===== config.mk =====
export PLATFORM = asap7
export DESIGN_NAME = alu_arbiter_flat
export DESIGN_NICKNAME = d
export VERILOG_FILES = /design/src/rtl/alu_arbiter_if.sv /design/src/rtl/alu_arbiter.sv /design/src/flat_wrapper.sv
export SDC_FILE = /design/constraint.sdc
export NUM_CORES = 1
export LEC_CHECK = 0
export ABC_AREA = 0
export BUFFER_PORTS_ARGS = -buffer_cell BUFx4_ASAP7_75t_R
export CORE_MARGIN = 2
export CORE_UTILIZATION = 53
export CORNER = TC
export DETAILED_ROUTE_END_ITERATION = 6
export GPL_TIMING_DRIVEN = 0
export HOLD_SLACK_MARGIN = 3.0
export PLACE_DENSITY = 0.81
export SLEW_MARGIN = 10
export SYNTH_ARGS = -nofsm -noshare
export SYNTH_HDL_FRONTEND = slang
export SYNTH_SLANG_ARGS = --single-unit

===== constraint.sdc =====
# times in ps, capacitances in fF
create_clock -name clk -period 510 [get_ports clk]
set_input_delay 127.5 -clock clk [delete_from_list [all_inputs] [get_ports clk]]
set_output_delay 127.5 -clock clk [all_outputs]
set_load 2 [all_outputs]

===== src/rtl/alu_arbiter_if.sv =====
// alu_arbiter_if: request/response bus between two requesters and the shared ALU arbiter
interface alu_arbiter_if #(parameter int DATA_W = 32);
  logic [1:0] req_valid, req_ready, rsp_valid, rsp_ready;
  logic [DATA_W-1:0] req_a0, req_b0, req_a1, req_b1, rsp_res;
  logic [3:0] req_op0, req_op1;
  modport master (
    output req_valid, req_a0, req_b0, req_op0, req_a1, req_b1, req_op1, rsp_ready,
    input  req_ready, rsp_valid, rsp_res
  );
  modport slave (
    input  req_valid, req_a0, req_b0, req_op0, req_a1, req_b1, req_op1, rsp_ready,
    output req_ready, rsp_valid, rsp_res
  );
endinterface


===== src/rtl/alu_arbiter.sv =====
// alu_arbiter: round-robin sharing of one ALU between two valid/ready requesters
module alu_arbiter #(
  parameter int DATA_W    = 32,
  parameter int PRIO_INIT = 0
) (
  input  logic        clk,
  input  logic        rst,
  alu_arbiter_if.slave bus,
  output logic        busy_o,
  output logic        owner_o,
  output logic [15:0] ops_done_o
);
  typedef enum logic [1:0] {IDLE, EXEC, RESP} state_t;
  state_t state_q, state_d;
  logic prio_q, prio_d, owner_q, owner_d, grant, accept, done;
  logic [DATA_W-1:0] a_q, a_d, b_q, b_d, res_q, res_d, alu_res;
  logic [3:0] op_q, op_d;
  logic [15:0] ops_done_q, ops_done_d;
  always_comb begin
    alu_res = op_q == 4'b0000 ? a_q + b_q :
              op_q == 4'b1000 ? a_q - b_q :
              op_q == 4'b0001 ? a_q << b_q[4:0] :
              op_q == 4'b0010 ? {{(DATA_W-1){1'b0}}, $signed(a_q) < $signed(b_q)} :
              op_q == 4'b0011 ? {{(DATA_W-1){1'b0}}, a_q < b_q} : '0;
  end
  // rst gating keeps handshakes quiet while reset is held, not just after it
  always_comb begin
    grant = &bus.req_valid ? prio_q : bus.req_valid[1];
    accept = !rst && state_q == IDLE && |bus.req_valid;
    done = !rst && state_q == RESP && bus.rsp_ready[owner_q];
    bus.req_ready = accept ? (grant ? 2'b10 : 2'b01) : 2'b00;
    bus.rsp_valid = (!rst && state_q == RESP) ? (owner_q ? 2'b10 : 2'b01) : 2'b00;
    bus.rsp_res = res_q;
    state_d = state_q;
    prio_d = prio_q;
    owner_d = owner_q;
    a_d = a_q;
    b_d = b_q;
    op_d = op_q;
    res_d = res_q;
    ops_done_d = ops_done_q;
    if (accept) begin
      a_d = grant ? bus.req_a1 : bus.req_a0;
      b_d = grant ? bus.req_b1 : bus.req_b0;
      op_d = grant ? bus.req_op1 : bus.req_op0;
      owner_d = grant;
      prio_d = ~grant;
      state_d = EXEC;
    end
    if (state_q == EXEC) begin
      res_d = alu_res;
      state_d = RESP;
    end
    if (done) begin
      ops_done_d = ops_done_q + 16'd1;
      state_d = IDLE;
    end
  end
  always_ff @(posedge clk or posedge rst) begin
    if (rst) begin
      state_q <= IDLE;
      prio_q <= PRIO_INIT[0];
      owner_q <= 1'b0;
      a_q <= '0;
      b_q <= '0;
      op_q <= '0;
      res_q <= '0;
      ops_done_q <= '0;
    end else begin
      state_q <= state_d;
      prio_q <= prio_d;
      owner_q <= owner_d;
      a_q <= a_d;
      b_q <= b_d;
      op_q <= op_d;
      res_q <= res_d;
      ops_done_q <= ops_done_d;
    end
  end
  assign busy_o = state_q != IDLE;
  assign owner_o = owner_q;
  assign ops_done_o = ops_done_q;
endmodule


===== src/flat_wrapper.sv =====
// flat-port wrapper written by rule: the top's interface ports become plain ports
module alu_arbiter_flat 
#(
  parameter int DATA_W    = 32,
  parameter int PRIO_INIT = 0
)
  (clk, rst, busy_o, owner_o, ops_done_o, bus_req_valid, bus_req_a0, bus_req_b0, bus_req_op0, bus_req_a1, bus_req_b1, bus_req_op1, bus_rsp_ready, bus_req_ready, bus_rsp_valid, bus_rsp_res);
  alu_arbiter_if #(.DATA_W(DATA_W)) bus_i ();
  input  logic clk;
  input  logic rst;
  output logic busy_o;
  output logic owner_o;
  output logic [15:0] ops_done_o;
  input wire logic [$bits(bus_i.req_valid)-1:0] bus_req_valid;
  input wire logic [$bits(bus_i.req_a0)-1:0] bus_req_a0;
  input wire logic [$bits(bus_i.req_b0)-1:0] bus_req_b0;
  input wire logic [$bits(bus_i.req_op0)-1:0] bus_req_op0;
  input wire logic [$bits(bus_i.req_a1)-1:0] bus_req_a1;
  input wire logic [$bits(bus_i.req_b1)-1:0] bus_req_b1;
  input wire logic [$bits(bus_i.req_op1)-1:0] bus_req_op1;
  input wire logic [$bits(bus_i.rsp_ready)-1:0] bus_rsp_ready;
  output wire logic [$bits(bus_i.req_ready)-1:0] bus_req_ready;
  output wire logic [$bits(bus_i.rsp_valid)-1:0] bus_rsp_valid;
  output wire logic [$bits(bus_i.rsp_res)-1:0] bus_rsp_res;
  assign bus_i.req_valid = bus_req_valid;
  assign bus_i.req_a0 = bus_req_a0;
  assign bus_i.req_b0 = bus_req_b0;
  assign bus_i.req_op0 = bus_req_op0;
  assign bus_i.req_a1 = bus_req_a1;
  assign bus_i.req_b1 = bus_req_b1;
  assign bus_i.req_op1 = bus_req_op1;
  assign bus_i.rsp_ready = bus_rsp_ready;
  assign bus_req_ready = bus_i.req_ready;
  assign bus_rsp_valid = bus_i.rsp_valid;
  assign bus_rsp_res = bus_i.rsp_res;
  alu_arbiter #(.DATA_W(DATA_W), .PRIO_INIT(PRIO_INIT)) u_core (.clk(clk), .rst(rst), .bus(bus_i), .busy_o(busy_o), .owner_o(owner_o), .ops_done_o(ops_done_o));
endmodule

==> out/metrics.cfg <==
[run_status]
outcome = completed

[clock_tree]
clockBufferDepth = 2
clock_latency_ps = 88
htree_levels = 4
clock_sinks = 120
cts_tree = done
numCtsBuffers = 17
path_clk_slew_ps = 20
cts-root-buf = BUFx4

[timing]
max_freq_ghz = 1.99
fin_skew_ps = 7.04
maxSlewHeadroom_pct = 67.3
tightest_slew_ps = 105
finalSetupViolCount = 0
hold_viol = 0
tns_ps = 0
slew_viol_final = 0
period_minus_slack_ps = 502
fin_crit_sh_pct = 98.5
fin_hold_ws_ps = 57.2
rsz0062_at_grt = false
worst_slack_ps = 7.84

[worst_setup_path]
crit_chain = BUFx6f, NOR2x1, FAx1, MAJx2, MAJx2, OA211x2, OA21x2, OA21x2, OA211x2, AO21x1, XOR2x2, AO221x1, OA21x2
critPathCapture = u_core.bus.rsp_res[18]$_DFFE_PP0P_
critPathCaptureType = register
crit_fanout = 28
worstPathArrival_ps = 571
crit_type = register to register
cp_slowest_stage_delay_ps = 70
ff2ff_setup_slack_ps = 8
crit_path_frequent_cell = OA21x2
worst_r2r_path_depth = 13
r2r_start = u_core.b_q[0]$_DFFE_PP0P_
crit_required_ps = 578
cp-startpoint = u_core.b_q[0]$_DFFE_PP0P_
start_kind = register
slowest_stage = DFFASRHQNx1
reg2reg_to = u_core.bus.rsp_res[18]$_DFFE_PP0P_

[place]
place_inst = 1700
dpl.hpwl_microns = 3950
gp_congestion = 0.663
portBuffers = 195
preCtsSetupSlack_ps = -57.9

[layout]
multiInputGateArea_sq_um = 104
seq_area_sq_um = 45.5
layout.cells.most_common_list = BUFx4 (196), INVx1 (137), DFFASRHQNx1 (120), TIEHIx1 (120), AO21x1 (101)
n_antenna_cell = 0
drive_above_1_share_pct = 52.9
syn_to_final_growth_pct = 22.9
fill_cells = 1573
fin_nets = 1732
instances_no_fill = 1730
final_common_cell = BUFx4

[route]
route.detailed.drc = 0
viasPerCell = 8.36
antenna_left = 0
drt-total-wl_microns = 4810
num_vias = 14500
wl_per_cell_microns = 2.78
initialDrtViolationCount = 513
drt_pre_antenna_iters = 6

[floorplan]
die_h_microns = 21.5
start_util_pct = 54.0
core-area_sq_um = 300
io_pins = 196
die_w_microns = 21.5
die_area_sq_um = 462
rows = 64

[logic_synthesis]
netlist_instances = 1256
ys_warn_count = 1
syn_avg_cell_area_sq_um = 0.129
synth_ff_type = DFFASRHQNx1
ys_ff_latch = 120
async_flop_share_pct = 100
synth-seq-area-share_pct = 28.1
synth.distinct_cells = 39
synthesis.area_sq_um = 162

[grt]
grt_max_degree = 54
grt_pass1_wl_microns = 7120
grt.overflow.total = 0
grt.total_usage_pct = 12.2
grt_pass1_vias = 12700

[worst_hold_path]
hp-class = register to register
min_from = u_core.bus.rsp_res[27]$_DFFE_PP0P_

[power_and_ir_drop]
leakage_nw = 154
max-vdd-ir-drop_mv = 5.60
p_total_mw = 3.64
p_per_area_mw_per_mm2 = 18300

[job]
drv_cap = 0

## flip-flops by register name, summed over array words and instances, names as in the netlist
register / count
u_core.b_q: 32
u_core.bus.rsp_res: 32
u_core.a_q: 32
u_core.ops_done_o: 16
u_core.state_q: 2
u_core.owner_o: 1
u_core.op_q: 4
u_core.prio_q: 1
## Yosys cell counts, types with 4 or more instances
cell / instances / area [sq um]
NOR2x1: 23 / 2.01
AOI211x1: 4 / 0.700
XNOR2x2: 50 / 8.02
AO221x1: 30 / 4.37
AOI21x1: 13 / 1.52
OA31x2: 4 / 0.875
OA22x2: 11 / 1.60
OA21x2: 90 / 9.19
OAI21x1: 18 / 2.10
OA211x2: 79 / 9.21
AO21x1: 101 / 8.84
XOR2x2: 24 / 3.85
AND4x1: 4 / 0.408
NAND2x1: 54 / 4.72
AO32x1: 9 / 1.05
OR4x1: 9 / 0.919
XNOR2x1: 4 / 0.700
INVx1: 138 / 6.04
BUFx2: 81 / 5.90
MAJx2: 52 / 6.82
BUFx3: 6 / 0.525
AND3x1: 34 / 2.97
AO22x1: 8 / 1.05
DFFASRHQNx1: 120 / 45.5
OR2x2: 61 / 5.34
AOI221x1: 7 / 1.43
AO222x2: 70 / 12.2
OR3x1: 50 / 4.37
AND2x2: 84 / 7.35
AOI22x1: 5 / 0.729
## what timing repair did
| action | in CTS | in global routing |
|---|---|---|
| hold buffers | 0 | 0 |
| resized for setup | 2 | 4 |
| setup buffers | 1 | 0 |
| pin swaps | 0 | 0 |
| setup endpoints to repair | 9 | 3 |
## area by class of cell
class | instances | share of cell area [%]
plain buffers | 84 | 3.15
clock buffers | 17 | 1.69
clock inverters | 15 | 1.99
inverters | 141 | 3.14
multi-input cells | 907 | 52.2
flip-flops and latches | 120 | 22.8
well taps | 128 | 1.87
tie cells | 120 | 2.63
repair buffers | 198 | 10.5
## worst max-delay path, delay by kind of cell, from the launching register on
family / cells / cell delay, ps
AO/OA/AOI/OAI: 7 / 217
AND/OR/NAND/NOR: 1 / 19
XOR/XNOR: 1 / 38
flip-flops: 1 / 70
buffers and inverters: 1 / 35
adder cells (fa/ha/maj): 3 / 98
## power by group
part           total [mW]  leakage (nW)  switching, mW  internal [mW]
sequential          0.586          20.7          0.134          0.452
combinational        2.72           126           1.33           1.40
clock               0.328          7.73          0.165          0.163
total                3.64           154           1.62           2.01
## through the flow
stage / utilization, % / cell area, sq um
2_1_floorplan: - / 167
3_3_place_gp: 63.6 / 191
3_5_place_dp: 63.9 / 192
4_1_cts: 66.3 / 199
5_1_grt: 66.3 / 199
6_report: 66.3 / 199
## metal layers
layer,vias up,track usage (%),part of all wire [%],wire [microns]
M1,5130,-,-,-
M2,7826,27.4,33,1590
M3,1299,23.8,47,2240
M4,201,4.47,15,718
M5,4,4.10,5.2,251
M6,0,0,0.042,2
M7,-,0,0,0
## worst min-delay path by stage
| stage | to | slack (ps) | cells past startpoint |
|---|---|---|---|
| 2_1_floorplan | u_core.bus.rsp_res[14]$_DFFE_PP0P_ | 55 | 1 |
| 3_3_place_gp | u_core.bus.rsp_res[14]$_DFFE_PP0P_ | 58 | 1 |
| 3_5_place_dp | u_core.bus.rsp_res[14]$_DFFE_PP0P_ | 58 | 1 |
| 4_1_cts | u_core.bus.rsp_res[14]$_DFFE_PP0P_ | 57 | 1 |
| 5_1_grt | u_core.ops_done_o[4]$_DFFE_PP0P_ | 57 | 2 |
| 6_report | u_core.bus.rsp_res[27]$_DFFE_PP0P_ | 57 | 1 |
## cell families (layout without fill, tap and decap cells)
logic type | after synthesis | in the layout | synth area share [%]
compound gates | 453 | 453 | 34.3
simple gates | 323 | 323 | 17.7
buf+inv | 228 | 455 | 7.80
flops | 120 | 120 | 28.1
xor+xnor | 78 | 78 | 7.75
fa+ha+maj | 53 | 53 | 4.33
other cells | 1 | 120 | 0.0270
(Power assumes the default switching activity.)
